--- src/rtl/coin_pkg.sv ---
`default_nettype none
// ============================================================================
// Module      : coin_pkg
// Description : Shared types and default widths for the coin interface
//               (coin dispenser and coin-consuming vendor blocks).
// Revision    : 1.0 - initial release
// ============================================================================
package coin_pkg;

  localparam int AMT_W_DEF      = 4;
  localparam int LVL_W_DEF      = 6;
  localparam int HOPPER_CAP_DEF = 50;
  localparam int INIT_LEVEL_DEF = 20;
  localparam int GAP_DEF        = 1;

  // Dispenser sequencing states
  typedef enum logic [2:0] {
    ST_IDLE  = 3'd0,
    ST_PULSE = 3'd1,
    ST_GAP   = 3'd2,
    ST_STALL = 3'd3,
    ST_DONE  = 3'd4
  } disp_state_t;

endpackage
`default_nettype wire

--- src/rtl/coin_hopper.sv ---
`default_nettype none
// ============================================================================
// Module      : coin_hopper
// Description : Coin hopper level tracker. Decrements by one per dispensed
//               coin, adds refills, and saturates at the hopper capacity.
// Revision    : 1.0 - initial release
// ============================================================================
module coin_hopper #(
  parameter int LVL_W      = 6,
  parameter int HOPPER_CAP = 50,
  parameter int INIT_LEVEL = 20
) (
  input  logic             clk,
  input  logic             rstn,
  input  logic             dec_i,
  input  logic             refill_i,
  input  logic [LVL_W-1:0] refill_amount_i,
  output logic [LVL_W-1:0] level_o,
  output logic [LVL_W-1:0] level_nxt_o,
  output logic             empty_o
);

  localparam logic [LVL_W:0] CAP_EXT = (LVL_W+1)'(HOPPER_CAP);

  logic [LVL_W-1:0] level_q;
  logic [LVL_W-1:0] level_d;
  logic [LVL_W:0]   sum_w;

  // One extra bit of headroom so level+refill never wraps before the clamp.
  // dec_i is only ever asserted with a non-zero level, so no underflow.
  always_comb begin
    sum_w   = {1'b0, level_q} - (LVL_W+1)'(dec_i)
            + (refill_i ? {1'b0, refill_amount_i} : '0);
    level_d = (sum_w > CAP_EXT) ? CAP_EXT[LVL_W-1:0] : sum_w[LVL_W-1:0];
  end

  // Level register, restored to the initial fill on reset
  always_ff @(posedge clk or negedge rstn) begin
    if (!rstn) begin
      level_q <= LVL_W'(INIT_LEVEL);
    end else begin
      level_q <= level_d;
    end
  end

  assign level_o     = level_q;
  assign level_nxt_o = level_d;
  assign empty_o     = (level_q == '0);

endmodule
`default_nettype wire

--- src/rtl/coin_dispenser.sv ---
`default_nettype none
// ============================================================================
// Module      : coin_dispenser
// Description : Change-return transmitter. Accepts a refund request and
//               emits one-cycle coin pulses separated by GAP idle cycles,
//               stalling while the hopper is empty and resuming on refill.
// Revision    : 1.0 - initial release
// ============================================================================
module coin_dispenser
  import coin_pkg::*;
#(
  parameter int AMT_W      = AMT_W_DEF,
  parameter int LVL_W      = LVL_W_DEF,
  parameter int HOPPER_CAP = HOPPER_CAP_DEF,
  parameter int INIT_LEVEL = INIT_LEVEL_DEF,
  parameter int GAP        = GAP_DEF
) (
  input  logic             clk,
  input  logic             rstn,
  input  logic             req_valid,
  input  logic [AMT_W-1:0] req_amount,
  output logic             req_ready,
  input  logic             refill,
  input  logic [LVL_W-1:0] refill_amount,
  output logic             coin,
  output logic             done,
  output logic             busy,
  output logic             starved,
  output logic [LVL_W-1:0] level
);

  localparam int                GAP_CW   = (GAP > 1) ? $clog2(GAP) : 1;
  localparam logic [GAP_CW-1:0] GAP_LOAD = GAP_CW'(GAP - 1);

  disp_state_t       state_q, state_d;
  logic [AMT_W-1:0]  rem_q, rem_d;
  logic [GAP_CW-1:0] gap_q, gap_d;
  logic              coin_q, done_q, busy_q, starved_q;

  logic              empty_w;
  logic [LVL_W-1:0]  level_nxt_w;

  coin_hopper #(
    .LVL_W      (LVL_W),
    .HOPPER_CAP (HOPPER_CAP),
    .INIT_LEVEL (INIT_LEVEL)
  ) u_hopper (
    .clk             (clk),
    .rstn            (rstn),
    .dec_i           (state_q == ST_PULSE),
    .refill_i        (refill),
    .refill_amount_i (refill_amount),
    .level_o         (level),
    .level_nxt_o     (level_nxt_w),
    .empty_o         (empty_w)
  );

  // Next-state, remaining-count and gap-counter logic
  always_comb begin
    state_d = state_q;
    rem_d   = rem_q;
    gap_d   = gap_q;
    unique case (state_q)
      ST_IDLE: begin
        if (req_valid) begin
          rem_d = req_amount;
          if (req_amount == '0)  state_d = ST_DONE;
          else if (empty_w)      state_d = ST_STALL;
          else                   state_d = ST_PULSE;
        end
      end
      ST_PULSE: begin
        rem_d   = rem_q - AMT_W'(1);
        gap_d   = GAP_LOAD;
        state_d = ST_GAP;
      end
      ST_GAP: begin
        if (gap_q == '0) begin
          if (rem_q == '0)  state_d = ST_DONE;
          else if (empty_w) state_d = ST_STALL;
          else              state_d = ST_PULSE;
        end else begin
          gap_d = gap_q - GAP_CW'(1);
        end
      end
      // Leave on the same edge the refill lands so the coin follows at once
      ST_STALL: begin
        if (level_nxt_w != '0) state_d = ST_PULSE;
      end
      ST_DONE: begin
        state_d = ST_IDLE;
      end
      default: begin
        state_d = ST_IDLE;
      end
    endcase
  end

  // State, counters and registered outputs decoded from the next state
  always_ff @(posedge clk or negedge rstn) begin
    if (!rstn) begin
      state_q   <= ST_IDLE;
      rem_q     <= '0;
      gap_q     <= '0;
      coin_q    <= 1'b0;
      done_q    <= 1'b0;
      busy_q    <= 1'b0;
      starved_q <= 1'b0;
    end else begin
      state_q   <= state_d;
      rem_q     <= rem_d;
      gap_q     <= gap_d;
      coin_q    <= (state_d == ST_PULSE);
      done_q    <= (state_d == ST_DONE);
      busy_q    <= (state_d != ST_IDLE);
      starved_q <= (state_d == ST_STALL);
    end
  end

  assign req_ready = (state_q == ST_IDLE);
  assign coin      = coin_q;
  assign done      = done_q;
  assign busy      = busy_q;
  assign starved   = starved_q;

endmodule
`default_nettype wire

--- config.mk ---
export PLATFORM = asap7
export DESIGN_NAME = coin_dispenser
export DESIGN_NICKNAME = d
export VERILOG_FILES = /design/src/rtl/coin_pkg.sv /design/src/rtl/coin_hopper.sv /design/src/rtl/coin_dispenser.sv
export SDC_FILE = /design/constraint.sdc
export NUM_CORES = 1
export LEC_CHECK = 0
export BUFFER_PORTS_ARGS = -buffer_cell BUFx2_ASAP7_75t_R
export CORE_MARGIN = 1.5
export CORE_UTILIZATION = 50
export CORNER = BC
export CTS_BUF_LIST = BUFx8_ASAP7_75t_R
export DETAILED_ROUTE_END_ITERATION = 8
export PLACE_DENSITY = 0.83
export SYNTH_ARGS = -nofsm -noshare
export SYNTH_HDL_FRONTEND = slang
export SYNTH_SLANG_ARGS = --single-unit
--- constraint.sdc ---
# times in ps, capacitances in fF
create_clock -name clk -period 835 [get_ports clk]
set_input_delay 0 -clock clk [delete_from_list [all_inputs] [get_ports clk]]
set_output_delay 0 -clock clk [all_outputs]
set_load 3 [all_outputs]
==> impl_metrics.sql, run 1 <==
INSERT INTO impl_metrics (metric_group, metric, value, unit) VALUES
('outcome', 'status', 'finished, final reports clean', ''),
('worst_setup_path', 'worst-r2r-cell-count', '12', ''),
('die', 'floorplan.io_pins', '25', ''),
('power', 'ir_worst_vdd', '2.04', 'mV'),
('worst_setup_path', 'cp_num_cells', '12', ''),
('die', 'die_height', '9.82', 'µm'),
('clock_tree', 'cts_resized', '0', ''),
('worst_setup_path', 'crit_path_end_kind', 'register', ''),
('die', 'die_area', '96.5', 'µm²'),
('place', 'place_worst_setup_slack', '487', 'ps'),
('clock_tree', 'cts_inserted_buffers', '3', ''),
('yosys', 'yosysWarningCount', '1', ''),
('drt', 'antenna_left', '0', ''),
('sta', 'report.final.hold_viol_count', '0', ''),
('sta', 'timing_max_transition_violations_final', '0', ''),
('clock_tree', 'path_clk_slew', '10', 'ps'),
('yosys', 'synth.ff_latch_count', '16', ''),
('yosys', 'async_flop_share', '100', '%'),
('final_layout', 'filler_cell_count', '263', ''),
('clock_tree', 'ctsLongestPathBuffers', '2', ''),
('clock_tree', 'clk_latency', '34', 'ps'),
('power', 'power-per-cell-area', '10500', 'nW/µm²'),
('yosys', 'netlist.top_cell.by_area', 'DFFASRHQNx1_ASAP7_75t_R', ''),
('worst_setup_path', 'critPathTopFamily', 'simple AND/OR/NAND/NOR gates', ''),
('power', 'clock_power_share', '10.8', '%'),
('power', 'totalPowerFinal', '289', 'µW'),
('worst_setup_path', 'crit_buf_inv', '1', ''),
('drt', 'wl_m4', '45', 'µm'),
('clock_tree', 'cts_root_buffer', 'BUFx8_ASAP7_75t_R', ''),
('clock_tree', 'postCtsSetupBuffers', '0', ''),
('worst_setup_path', 'worstReg2RegEnd', 'state_q[1]$_DFF_PN0_', ''),
('power', 'switchingPower', '121', 'µW'),
('place', 'detailed_place_hpwl', '332', 'µm'),
('sta', 'setup-violations-final', '0', ''),
('sta', 'rsz0062_at_grt', 'no', ''),
('global_routing', 'grt_max_degree', '21', ''),
('final_layout', 'syn_to_final_growth', '17.9', '%'),
('final_layout', 'multiInputGateArea', '15.3', 'µm²'),
('yosys', 'synthesis.area', '23.3', 'µm²'),
('power', 'power.share.switching', '42.0', '%'),
('worst_setup_path', 'crit_required', '854', 'ps'),
('die', 'initial_cell_density_of_the_core', '52.8', '%'),
('yosys', 'ys_types', '45', ''),
('worst_setup_path', 'timing.critical_path.arrival', '372', 'ps'),
('worst_setup_path', 'critical_path.max_stage_delay', '51', 'ps'),
('final_layout', 'nets', '244', ''),
('worst_setup_path', 'worstSetupPathType', 'reg -> reg', ''),
('sta', 'max_freq', '2830', 'MHz'),
('drt', 'post-route-drc-count', '0', ''),
('power', 'power_frac_seq', '22.4', '%'),
('die', 'placement_rows', '24', ''),
('yosys', 'ys_seq_area_share', '26.1', '%'),
('clock_tree', 'ctsHtreeMaxLevel', '1', ''),
('sta', 'final_critical_path_setup_slack', '482', 'ps'),
('yosys', 'synth-main-ff-cell', 'DFFASRHQNx1_ASAP7_75t_R', ''),
('worst_setup_path', 'crit_chain', 'INVx1 -> AND3x1 -> XNOR2x2 -> NAND2x1 -> FAx1 -> MAJx2 -> OA22x2 -> AO21x1 -> AO21x1 -> AO22x2 -> OR4x2 -> NAND2x1', ''),
('clock_tree', 'cts_num_sinks', '16', ''),
('drt', 'm3_length', '199', 'µm'),
('global_routing', 'first_global_vias', '1650', ''),
('global_routing', 'gr-total-overflow', '0', ''),
('worst_setup_path', 'critical-path-slowest-cell', 'DFFASRHQNx1_ASAP7_75t_R', ''),
('worst_setup_path', 'critical_path_peak_fanout', '10', ''),
('final_layout', 'layout-drive-gt1-share', '41.4', '%'),
('clock_tree', 'cts-hold-fix-buffers', '8', ''),
('drt', 'detail_route.wirelength.m2', '163', 'µm'),
('yosys', 'yosysMostFrequentCell', 'DFFASRHQNx1_ASAP7_75t_R', ''),
('yosys', 'ys_top_cells_by_area', 'DFFASRHQNx1_ASAP7_75t_R, XNOR2x2_ASAP7_75t_R, NAND2x1_ASAP7_75t_R', ''),
('drt', 'total_iterations_of_the_first_detailed_routing_run', '3', ''),
('sta', 'finalCriticalPeriod', '353', 'ps'),
('drt', 'detail_route.vias_per_cell', '6.63', ''),
('clock_tree', 'cts_tree', 'done', '');
registers in the layout, indices dropped and copies added, names as in the netlist:
signal,count
busy,1
coin,1
done,1
rem_q,4
starved,1
state_q,2
u_hopper.level_o,6
routing by layer:
metal	vias to the layer above	GRT usage, %	part of all wire [%]
M7	-	0	0
M1	713	-	-
M4	17	1.90	11
M3	123	10.2	47
M5	0	1.50	3.8
M6	0	0	0
M2	970	12.1	38
through the flow:
step	area, µm²	hold slack (ps)	utilization, %	std cells
5_1_grt	27.4	1.53	62.2	275
3_5_place_dp	26.2	6.69	59.3	263
3_3_place_gp	26.2	6.88	59.3	263
6_report	27.4	1.00	62.2	275
4_1_cts	27.4	0.505	62.2	275
2_1_floorplan	23.9	-25.8	-	200
worst reg2reg max path: stages (launching register included):
cell	delay (ps)
DFFASRHQNx1_ASAP7_75t_R	51
INVx1_ASAP7_75t_R	20
AND3x1_ASAP7_75t_R	41
XNOR2x2_ASAP7_75t_R	34
NAND2x1_ASAP7_75t_R	12
FAx1_ASAP7_75t_R	25
MAJx2_ASAP7_75t_R	27
OA22x2_ASAP7_75t_R	18
AO21x1_ASAP7_75t_R	20
AO21x1_ASAP7_75t_R	21
AO22x2_ASAP7_75t_R	23
OR4x2_ASAP7_75t_R	34
NAND2x1_ASAP7_75t_R	12
cell type report:
| class | count | area share [%] |
|---|---|---|
| well taps | 48 | 5.10 |
| repair buffers | 32 | 8.50 |
| inverters | 20 | 3.51 |
| clock buffers | 4 | 2.55 |
| multi-input cells | 139 | 55.7 |
| tie cells | 16 | 2.55 |
| flip-flops and latches | 16 | 22.1 |
cell usage in the layout, fill, tap and decap left out, types with 3 or more instances in the layout:
cell type / synthesis / routed
AOI21x1_ASAP7_75t_R: 3 / 3
OAI21x1_ASAP7_75t_R: 3 / 3
OR4x1_ASAP7_75t_R: 5 / 5
BUFx2_ASAP7_75t_R: 5 / 32
XNOR2x2_ASAP7_75t_R: 9 / 9
OR3x1_ASAP7_75t_R: 6 / 6
AND2x2_ASAP7_75t_R: 11 / 11
OA21x2_ASAP7_75t_R: 8 / 8
TIEHIx1_ASAP7_75t_R: 1 / 16
OA211x2_ASAP7_75t_R: 5 / 5
AO21x1_ASAP7_75t_R: 13 / 13
AO221x1_ASAP7_75t_R: 3 / 3
NOR3x1_ASAP7_75t_R: 3 / 3
DFFASRHQNx1_ASAP7_75t_R: 16 / 16
OR2x2_ASAP7_75t_R: 5 / 5
AND4x1_ASAP7_75t_R: 4 / 4
NAND2x1_ASAP7_75t_R: 14 / 14
INVx1_ASAP7_75t_R: 15 / 15
BUFx8_ASAP7_75t_R: 0 / 4
INVx2_ASAP7_75t_R: 4 / 4
AND3x1_ASAP7_75t_R: 12 / 12
NOR2x1_ASAP7_75t_R: 8 / 8
power by group through the flow:
| stage | logic [µW] | clock network, µW | registers [µW] |
|---|---|---|---|
| finish | 193 | 31.2 | 64.8 |
| global route | 200 | 32.2 | 66.0 |
| CTS | 193 | 31.2 | 64.7 |
| detailed placement | 191 | 0 | 65.3 |
| global placement | 191 | 0 | 65.0 |
| floorplan | 183 | 0 | 54.8 |
how the worst min path moves through the flow:
stage / slack (ps) / endpoint
final: 1 / rem_q[0]$_DFFE_PN0P_
after global routing: 2 / rem_q[0]$_DFFE_PN0P_
after CTS: 0.5 / rem_q[0]$_DFFE_PN0P_
after detailed placement: 7 / coin$_DFF_PN0_
after global placement: 7 / coin$_DFF_PN0_
after floorplan: -26 / u_hopper.level_o[2]$_DFF_PN1_
cells by family (layout without fill, tap and decap cells):
group                      Yosys count  count (layout)  share of synthesized area (%)
and+or+nand+nor                     80              80                           33.6
other                                1              16                          0.188
buffers and inverters               29              56                           8.08
adders and majority gates            3               3                           2.32
DFF                                 16              16                           26.1
AOI/OAI and AO/OA                   45              45                           22.1
xor gates and xnor gates            11              11                           7.64
No activity file was read; power rests on OpenSTA's default activity.
==> run 2: changes to the inputs <==
--- a/config.mk
+++ b/config.mk
@@ -5,13 +5,14 @@
 export SDC_FILE = /design/constraint.sdc
 export NUM_CORES = 1
 export LEC_CHECK = 0
+export ABC_AREA = 1
 export BUFFER_PORTS_ARGS = -buffer_cell BUFx2_ASAP7_75t_R
 export CORE_MARGIN = 1.5
 export CORE_UTILIZATION = 50
 export CORNER = BC
 export CTS_BUF_LIST = BUFx8_ASAP7_75t_R
 export DETAILED_ROUTE_END_ITERATION = 8
-export PLACE_DENSITY = 0.83
+export PLACE_DENSITY = 0.84
 export SYNTH_ARGS = -nofsm -noshare
 export SYNTH_HDL_FRONTEND = slang
 export SYNTH_SLANG_ARGS = --single-unit
==> constraint.sdc (replaced) <==
# times in ps, capacitances in fF
create_clock -name clk -period 350 [get_ports clk]
set_input_delay 0 -clock clk [delete_from_list [all_inputs] [get_ports clk]]
set_output_delay 0 -clock clk [all_outputs]
set_load 3 [all_outputs]
==> impl_metrics.sql, run 2 <==
INSERT INTO impl_metrics (metric_group, metric, value, unit) VALUES
('outcome', 'status', 'finished, final reports clean', ''),
('final_layout', 'final_util', '63.2', '%'),
('final_layout', 'area.sequential', '6.07', 'µm²'),
('drt', 'wl_per_cell', '1.41', 'µm'),
('worst_hold_path', 'worstHoldPathType', 'in -> reg', ''),
('place', 'gp_congestion', '0.501', ''),
('worst_setup_path', 'critical_path.max_stage_delay', '62', 'ps'),
('clock_tree', 'cts_root_buffer', 'BUFx8_ASAP7_75t_R', ''),
('drt', 'detail_route.vias_per_cell', '5.78', ''),
('place', 'detailed_place_hpwl', '331', 'µm'),
('sta', 'timing_max_transition_violations_final', '0', ''),
('yosys', 'yosysMostFrequentCell', 'INVx1_ASAP7_75t_R', ''),
('power', 'power.combinational.fraction', '71.7', '%'),
('yosys', 'yosysWarningCount', '1', ''),
('die', 'core_area', '43.0', 'µm²'),
('sta', 'maxSlewHeadroom', '81.9', '%'),
('yosys', 'synthesis.area', '22.4', 'µm²'),
('yosys', 'synth-main-ff-cell', 'DFFASRHQNx1_ASAP7_75t_R', ''),
('yosys', 'async_flop_share', '100', '%'),
('worst_hold_path', 'min_delay_path_depth', '3', ''),
('clock_tree', 'cts_num_sinks', '16', ''),
('final_layout', 'final_cell_area', '27.2', 'µm²'),
('drt', 'total_iterations_of_the_first_detailed_routing_run', '2', ''),
('final_layout', 'antenna_cells', '0', ''),
('die', 'floorplan.io_pins', '25', ''),
('yosys', 'ys_types', '31', ''),
('worst_setup_path', 'timing.critical_path.arrival', '330', 'ps'),
('yosys', 'cell_count_after_synthesis', '184', ''),
('sta', 'finalCriticalPeriod', '311', 'ps'),
('clock_tree', 'cts_tree', 'done', ''),
('clock_tree', 'cts_inserted_buffers', '3', ''),
('yosys', 'netlist.top_cell.by_area', 'DFFASRHQNx1_ASAP7_75t_R', ''),
('worst_setup_path', 'crit_required', '370', 'ps'),
('worst_setup_path', 'worstReg2RegStart', 'done$_DFF_PN0_', ''),
('place', 'post_dp_cell_area', '25.8', 'µm²'),
('sta', 'worst_pin_slew', '58.0', 'ps'),
('final_layout', 'number_of_flip_flops_in_the_largest_register', '6', ''),
('drt', 'finalWirelength', '396', 'µm'),
('global_routing', 'gr-total-overflow', '0', ''),
('worst_setup_path', 'crit_path_end_kind', 'register', ''),
('die', 'die_area', '93.9', 'µm²'),
('drt', 'post-route-drc-count', '0', ''),
('global_routing', 'first_pass_grt_wire_length', '681', 'µm'),
('power', 'clock_power_share', '9.8', '%'),
('drt', 'antenna_left', '0', ''),
('global_routing', 'overall_global_routing_resource_usage', '5.72', '%'),
('yosys', 'synth.top_cell.area_share', '27.1', '%'),
('power', 'power.share.switching', '51.1', '%'),
('power', 'switchingPower', '394', 'µW'),
('worst_setup_path', 'critical-path-slowest-cell', 'DFFASRHQNx1_ASAP7_75t_R', ''),
('worst_hold_path', 'hold_path_end', 'done$_DFF_PN0_', ''),
('worst_setup_path', 'worstReg2RegEnd', 'busy$_DFF_PN0_', ''),
('die', 'die_height', '9.69', 'µm'),
('yosys', 'ys_top_cells_by_area', 'DFFASRHQNx1_ASAP7_75t_R, OAI21x1_ASAP7_75t_R, XOR2x2_ASAP7_75t_R', ''),
('die', 'die_x', '9.69', 'µm'),
('global_routing', 'grt_max_degree', '17', ''),
('drt', 'dr_total_vias', '1625', ''),
('sta', 'finalCritPeriodShare', '88.7', '%'),
('sta', 'rsz0062_at_grt', 'no', ''),
('sta', 'report.final.hold_viol_count', '0', ''),
('worst_setup_path', 'worst-r2r-cell-count', '17', ''),
('clock_tree', 'postCtsSetupBuffers', '0', ''),
('yosys', 'synth.ff_latch_count', '16', ''),
('die', 'initial_cell_density_of_the_core', '52.0', '%'),
('worst_setup_path', 'worstSetupPathType', 'reg -> reg', ''),
('power', 'p_int', '377', 'µW'),
('worst_setup_path', 'crit_buf_inv', '4', ''),
('sta', 'skew', '1.37', 'ps'),
('power', 'total_leakage_power', '0.0148', 'µW'),
('power', 'ir_worst_vdd', '4.38', 'mV'),
('worst_setup_path', 'crit_path_start_kind', 'register', ''),
('final_layout', 'commonest_cells_after_routing_fill_and_taps_aside', 'INVx1_ASAP7_75t_R, BUFx2_ASAP7_75t_R, OAI21x1_ASAP7_75t_R', ''),
('sta', 'setup-violations-final', '0', ''),
('final_layout', 'mostFrequentLayoutCell', 'INVx1_ASAP7_75t_R', ''),
('worst_setup_path', 'rrSetupSlack', '39', 'ps'),
('worst_setup_path', 'critical_path_peak_fanout', '6', ''),
('sta', 'final_critical_path_setup_slack', '39.5', 'ps'),
('power', 'totalPowerFinal', '770', 'µW'),
('clock_tree', 'path_clk_slew', '11', 'ps'),
('die', 'placement_rows', '24', ''),
('clock_tree', 'cts_resized', '0', ''),
('run', 'cap_viol_max_count', '0', ''),
('power', 'power_frac_seq', '18.6', '%'),
('final_layout', 'nets', '250', ''),
('yosys', 'post_synth.cell_area_avg', '0.122', 'µm²'),
('power', 'power-per-cell-area', '28300', 'nW/µm²'),
('sta', 'finalSetupTns', '0', 'ps'),
('final_layout', 'layout-drive-gt1-share', '30.0', '%'),
('final_layout', 'multiInputGateArea', '14.2', 'µm²'),
('yosys', 'ys_top_cells_by_count', 'INVx1_ASAP7_75t_R, OAI21x1_ASAP7_75t_R, NAND2x1_ASAP7_75t_R, NOR2x1_ASAP7_75t_R, DFFASRHQNx1_ASAP7_75t_R', ''),
('worst_hold_path', 'hold_start', 'req_valid', ''),
('final_layout', 'syn_to_final_growth', '21.7', '%'),
('final_layout', 'filler_cell_count', '236', ''),
('clock_tree', 'clk_latency', '33', 'ps'),
('sta', 'max_freq', '3220', 'MHz'),
('drt', 'initialDrtViolationCount', '39', ''),
('worst_setup_path', 'crit_chain', 'INVx2 -> NOR2x1 -> NAND3x1 -> AOI21x1 -> INVx4 -> FAx1 -> INVx1 -> AOI21x1 -> OAI21x1 -> OAI21x1 -> NAND2x1 -> OAI21x1 -> NOR2x1 -> NAND2x1 -> INVx1 -> AOI21x1 -> NAND2x1', ''),
('global_routing', 'first_global_vias', '1592', ''),
('place', 'place_worst_setup_slack', '42.7', 'ps'),
('clock_tree', 'ctsHtreeMaxLevel', '1', ''),
('worst_setup_path', 'critPathTopFamily', 'compound AO/OA/AOI/OAI gates', ''),
('yosys', 'ys_seq_area_share', '27.1', '%'),
('clock_tree', 'ctsLongestPathBuffers', '2', ''),
('place', 'numPortBuffers', '24', '');
==> run 2: cell count changes after synthesis, moves of 6 or more <==
| cell | before | now |
|---|---|---|
| OA21x2_ASAP7_75t_R | 8 | 1 |
| INVx1_ASAP7_75t_R | 15 | 35 |
| OR3x1_ASAP7_75t_R | 6 | 0 |
| XNOR2x2_ASAP7_75t_R | 9 | 0 |
| AO21x1_ASAP7_75t_R | 13 | 6 |
| NOR2x1_ASAP7_75t_R | 8 | 19 |
| AOI21x1_ASAP7_75t_R | 3 | 9 |
| XOR2x2_ASAP7_75t_R | 1 | 11 |
| OAI21x1_ASAP7_75t_R | 3 | 20 |
==> run 2: cell type report <==
type / count / area share (%)
Timing Repair Buffer: 34 / 9.11
Tie cell: 16 / 2.57
Sequential cell: 16 / 22.3
Inverter: 37 / 6.16
Clock buffer: 4 / 2.57
Tap cell: 48 / 5.14
Multi-Input combinational cell: 126 / 52.2
==> run 2: per-stage QoR <==
| step | hold WS [ps] | cells |
|---|---|---|
| 2_1_floorplan | -25.8 | 199 |
| 3_3_place_gp | 6.35 | 267 |
| 3_5_place_dp | 6.69 | 267 |
| 4_1_cts | 0.0871 | 281 |
| 5_1_grt | 1.17 | 281 |
| 6_report | 0.982 | 281 |
==> run 2: what timing repair did <==
item	4_1_cts	5_1_grt
endpoints found under the hold margin	21	0
setup endpoints to repair	0	0
hold buffers	10	0
==> run 2: power by group through the flow <==
| stage | registers, µW | logic, µW | clock network (µW) |
|---|---|---|---|
| global placement | 143 | 545 | 0 |
| detailed placement | 144 | 549 | 0 |
| CTS | 143 | 554 | 76.2 |
| floorplan | 135 | 501 | 0 |
| finish | 143 | 552 | 75.4 |
| global route | 145 | 578 | 78.4 |
==> run 2: how the worst max path moves through the flow <==
| stage | slack (ps) | startpoint | end | cells past startpoint |
|---|---|---|---|---|
| floorplan | 52 | done$_DFF_PN0_ | busy$_DFF_PN0_ | 17 |
| global placement | 48 | done$_DFF_PN0_ | busy$_DFF_PN0_ | 17 |
| detailed placement | 43 | done$_DFF_PN0_ | busy$_DFF_PN0_ | 17 |
| CTS | 41 | done$_DFF_PN0_ | busy$_DFF_PN0_ | 17 |
| global route | 26 | state_q[0]$_DFF_PN0_ | busy$_DFF_PN0_ | 17 |
| finish | 39 | done$_DFF_PN0_ | busy$_DFF_PN0_ | 17 |
==> run 2: kinds of logic (layout without fill, tap and decap cells) <==
logic type	Yosys count	after routing	share of synthesized area, %
xor+xnor	12	12	8.67
compound gates	41	41	20.9
simple gates	71	71	32.1
other cells	1	16	0.196
fa+ha+maj	2	2	1.83
flops	16	16	27.1
buf+inv	41	75	9.19
==> run 2: routing by layer <==
layer	GRT usage (%)	vias to the layer above	wire, µm
M2	13.6	861	153
M6	0	0	0
M1	-	654	-
M7	0	-	0
M5	2.65	0	24
M3	10.7	89	186
M4	0.895	21	31
==> run 2: tightest hold or removal path: cells and delay by family <==
kind            cells  cell delay, ps
buf+inv             2              25
compound gates      1              20
==> run 3: changes to the inputs <==
--- a/config.mk
+++ b/config.mk
@@ -12,7 +12,9 @@
 export CORNER = BC
 export CTS_BUF_LIST = BUFx8_ASAP7_75t_R
 export DETAILED_ROUTE_END_ITERATION = 8
-export PLACE_DENSITY = 0.84
+export PLACE_DENSITY = 0.83
 export SYNTH_ARGS = -nofsm -noshare
 export SYNTH_HDL_FRONTEND = slang
+export SYNTH_HIERARCHICAL = 1
+export SYNTH_MINIMUM_KEEP_SIZE = 0
 export SYNTH_SLANG_ARGS = --single-unit
==> impl_metrics.sql, run 3 <==
INSERT INTO impl_metrics (metric_group, metric, value, unit) VALUES
('sta', 'finalSetupTns', '0', 'ps'),
('sta', 'skew', '1.02', 'ps'),
('place', 'place_worst_setup_slack', '11.2', 'ps'),
('yosys', 'netlist.top_cell.by_area', 'DFFASRHQNx1_ASAP7_75t_R', ''),
('worst_setup_path', 'crit_path_end_kind', 'register', ''),
('final_layout', 'layout-drive-gt1-share', '33.3', '%'),
('yosys', 'cell_count_after_synthesis', '202', ''),
('global_routing', 'first_global_vias', '1783', ''),
('global_routing', 'overall_global_routing_resource_usage', '5.48', '%'),
('final_layout', 'antenna_cells', '0', ''),
('place', 'detailed_place_hpwl', '351', 'µm'),
('clock_tree', 'clk_latency', '33', 'ps'),
('yosys', 'ys_seq_area_share', '24.5', '%'),
('sta', 'final_critical_path_setup_slack', '12.4', 'ps'),
('yosys', 'ys_top_cells_by_count', 'INVx1_ASAP7_75t_R, NAND2x1_ASAP7_75t_R, NOR2x1_ASAP7_75t_R', ''),
('drt', 'initialDrtViolationCount', '27', ''),
('worst_setup_path', 'critical_path_peak_fanout', '3', ''),
('sta', 'timing_max_transition_violations_final', '0', ''),
('worst_setup_path', 'crit_chain', 'NAND2x2 -> NOR2x2 -> XNOR2x2 -> NAND2x2 -> FAx1 -> INVx1 -> AOI21x1 -> OAI21x1 -> XOR2x2 -> OAI21x1 -> OAI21x1 -> NOR2x1 -> NOR2x1 -> AND3x1 -> NOR2x1 -> NOR2x1 -> NAND2x1 -> NAND2x1', ''),
('yosys', 'synth-compound-area-share', '17.9', '%'),
('place', 'post_dp_cell_area', '28.6', 'µm²'),
('yosys', 'yosys.area_share.xor_xnor', '8.00', '%'),
('drt', 'dr_total_vias', '1760', ''),
('outcome', 'status', 'finished, final reports clean', ''),
('drt', 'post-route-drc-count', '0', ''),
('power', 'power-per-cell-area', '27400', 'nW/µm²'),
('sta', 'report.final.hold_viol_count', '0', ''),
('yosys', 'synth-adder-area-share', '1.65', '%'),
('yosys', 'post_synth.cell_area_avg', '0.123', 'µm²'),
('die', 'placement_rows', '25', ''),
('place', 'dpl.cell_count', '293', ''),
('sta', 'worst_pin_slew', '63.3', 'ps'),
('sta', 'setup-violations-final', '0', ''),
('power', 'total_leakage_power', '0.0172', 'µW'),
('yosys', 'yosysMostFrequentCell', 'INVx1_ASAP7_75t_R', ''),
('worst_setup_path', 'cp_common_cell', 'NOR2x1_ASAP7_75t_R', ''),
('clock_tree', 'cts_root_buffer', 'BUFx8_ASAP7_75t_R', ''),
('sta', 'max_freq', '2960', 'MHz'),
('drt', 'finalWirelength', '416', 'µm'),
('final_layout', 'nets', '275', ''),
('final_layout', 'final_util', '63.6', '%'),
('die', 'floorplan.io_pins', '25', ''),
('worst_hold_path', 'worstHoldPathType', 'in -> reg', ''),
('clock_tree', 'path_clk_slew', '10', 'ps'),
('power', 'ir_worst_vdd', '5.75', 'mV'),
('yosys', 'ys_types', '30', ''),
('yosys', 'yosysWarningCount', '33', ''),
('worst_setup_path', 'crit_required', '370', 'ps'),
('worst_setup_path', 'critical-path-slowest-cell', 'DFFASRHQNx1_ASAP7_75t_R', ''),
('final_layout', 'commonest_cells_after_routing_fill_and_taps_aside', 'BUFx2_ASAP7_75t_R, INVx1_ASAP7_75t_R, NAND2x1_ASAP7_75t_R', ''),
('die', 'core_area', '47.4', 'µm²'),
('yosys', 'main_combinational_cell_family_by_area_after_synthesis', 'simple AND/OR/NAND/NOR gates', ''),
('clock_tree', 'cts_num_sinks', '16', ''),
('drt', 'antenna_left', '0', ''),
('final_layout', 'final_cell_area', '30.2', 'µm²'),
('drt', 'detail_route.vias_per_cell', '5.71', ''),
('die', 'die_height', '10.0', 'µm'),
('final_layout', 'number_of_flip_flops_in_the_largest_register', '6', ''),
('worst_setup_path', 'crit_path_start_kind', 'register', ''),
('yosys', 'synth-main-ff-cell', 'DFFASRHQNx1_ASAP7_75t_R', ''),
('yosys', 'synthesis.area', '24.8', 'µm²'),
('final_layout', 'syn_to_final_growth', '21.7', '%'),
('drt', 'wl_m4', '28', 'µm'),
('place', 'gp_congestion', '0.529', ''),
('drt', 'total_iterations_of_the_first_detailed_routing_run', '4', ''),
('yosys', 'async_flop_share', '100', '%'),
('clock_tree', 'cts_tree', 'done', ''),
('worst_setup_path', 'critical_path.max_stage_delay', '49', 'ps'),
('global_routing', 'first_pass_grt_wire_length', '730', 'µm'),
('yosys', 'synth.ff_latch_count', '16', ''),
('drt', 'm3_length', '201', 'µm'),
('final_layout', 'mostFrequentLayoutCell', 'BUFx2_ASAP7_75t_R', ''),
('sta', 'finalCritPeriodShare', '96.5', '%'),
('sta', 'rsz0062_at_grt', 'no', ''),
('final_layout', 'final_cells', '308', ''),
('place', 'numPortBuffers', '24', ''),
('die', 'die_x', '10.0', 'µm'),
('yosys', 'ys_top_cells_by_area', 'DFFASRHQNx1_ASAP7_75t_R, NAND2x1_ASAP7_75t_R, OAI21x1_ASAP7_75t_R', ''),
('clock_tree', 'cts_inserted_buffers', '3', ''),
('drt', 'wl_per_cell', '1.35', 'µm'),
('sta', 'finalCriticalPeriod', '338', 'ps'),
('clock_tree', 'ctsLongestPathBuffers', '2', ''),
('clock_tree', 'ctsHtreeMaxLevel', '1', ''),
('global_routing', 'gr-total-overflow', '0', ''),
('die', 'die_area', '101', 'µm²'),
('global_routing', 'grt_max_degree', '17', ''),
('run', 'cap_viol_max_count', '0', ''),
('drt', 'detail_route.wirelength.m2', '158', 'µm'),
('sta', 'maxSlewHeadroom', '80.2', '%'),
('die', 'initial_cell_density_of_the_core', '52.3', '%'),
('yosys', 'synthSimpleGateAreaFrac', '37.9', '%'),
('worst_setup_path', 'worstSetupPathType', 'reg -> reg', ''),
('yosys', 'synth.top_cell.area_share', '24.5', '%'),
('worst_setup_path', 'timing.critical_path.arrival', '357', 'ps');
==> run 3: changes by cell type after synthesis, sizes merged, moves of 3 or more <==
cell,delta
NOR2,+3
NOR3,+3
NAND2,+16
XNOR2,+3
AOI21,+4
XOR2,-3
==> run 3: kinds of logic (layout without fill, tap and decap cells) <==
group	count (synthesis)	after routing
AND/OR/NAND/NOR	89	89
buffers and inverters	42	84
AO/OA/AOI/OAI	39	39
flip-flops	16	16
XOR/XNOR	12	12
adder cells (fa/ha/maj)	2	2
other	2	16
==> run 3: final timing paths <==
path | start | to | slack [ps] | depth (start not counted)
setup / recovery | done$_DFF_PN0_ | busy$_DFF_PN0_ | 12 | 18
hold / removal | req_amount[1] | rem_q[1]$_DFFE_PN0P_ | 0.4 | 4
setup reg to reg | done$_DFF_PN0_ | busy$_DFF_PN0_ | 12 | 18
hold reg to reg | rem_q[2]$_DFFE_PN0P_ | rem_q[2]$_DFFE_PN0P_ | 46 | 1
max in group asynchronous | rstn | u_hopper/level_o[4]$_DFF_PN1_ | 312 | 4
min in group asynchronous | rstn | rem_q[0]$_DFFE_PN0P_ | 7 | 4
==> run 3: per-layer routing <==
layer | share of wire [%] | global-route usage, % | up-vias
M7 | 0 | 0 | -
M6 | 0 | 0 | 0
M5 | 6.5 | 2.48 | 0
M4 | 6.7 | 1.26 | 22
M3 | 48 | 10.9 | 81
M2 | 38 | 12.0 | 954
M1 | - | - | 703
==> run 3: worst max-delay path, delay by kind of cell (launching register included) <==
kind | cells | cell delay, ps
flip-flops | 1 | 49
buffers and inverters | 1 | 12
adder cells (fa/ha/maj) | 1 | 26
AND/OR/NAND/NOR | 10 | 127
XOR/XNOR | 2 | 54
AO/OA/AOI/OAI | 4 | 52
==> run 3: repair_timing <==
| item | in CTS | in global routing |
|---|---|---|
| setup endpoints to repair | 0 | 3 |
| hold buffers | 9 | 0 |
| setup buffers | 0 | 2 |
| gates resized for setup | 0 | 1 |
| hold endpoints to repair | 20 | 0 |
==> run 3: cell type report <==
cell class | instances | area, µm²
clock buffer | 4 | 0.700
sequential | 16 | 6.07
multi-input combinational | 142 | 16.3
tie | 16 | 0.700
inverter | 38 | 1.76
tap | 50 | 1.46
timing repair buffer | 42 | 3.19
fill | 253 | 17.2
==> run 3: power by group <==
part / switching, µW / internal, µW / total (µW)
sequential: 32.5 / 110 / 142
clock: 23.7 / 51.5 / 75.2
combinational: 360 / 247 / 607
==> run 3: per-stage QoR <==
stage	power [µW]	hold WS (ps)
floorplan	665	-25.8
global placement	731	6.31
detailed placement	735	6.55
CTS	819	0.0944
global route	857	2.96
finish	825	0.422
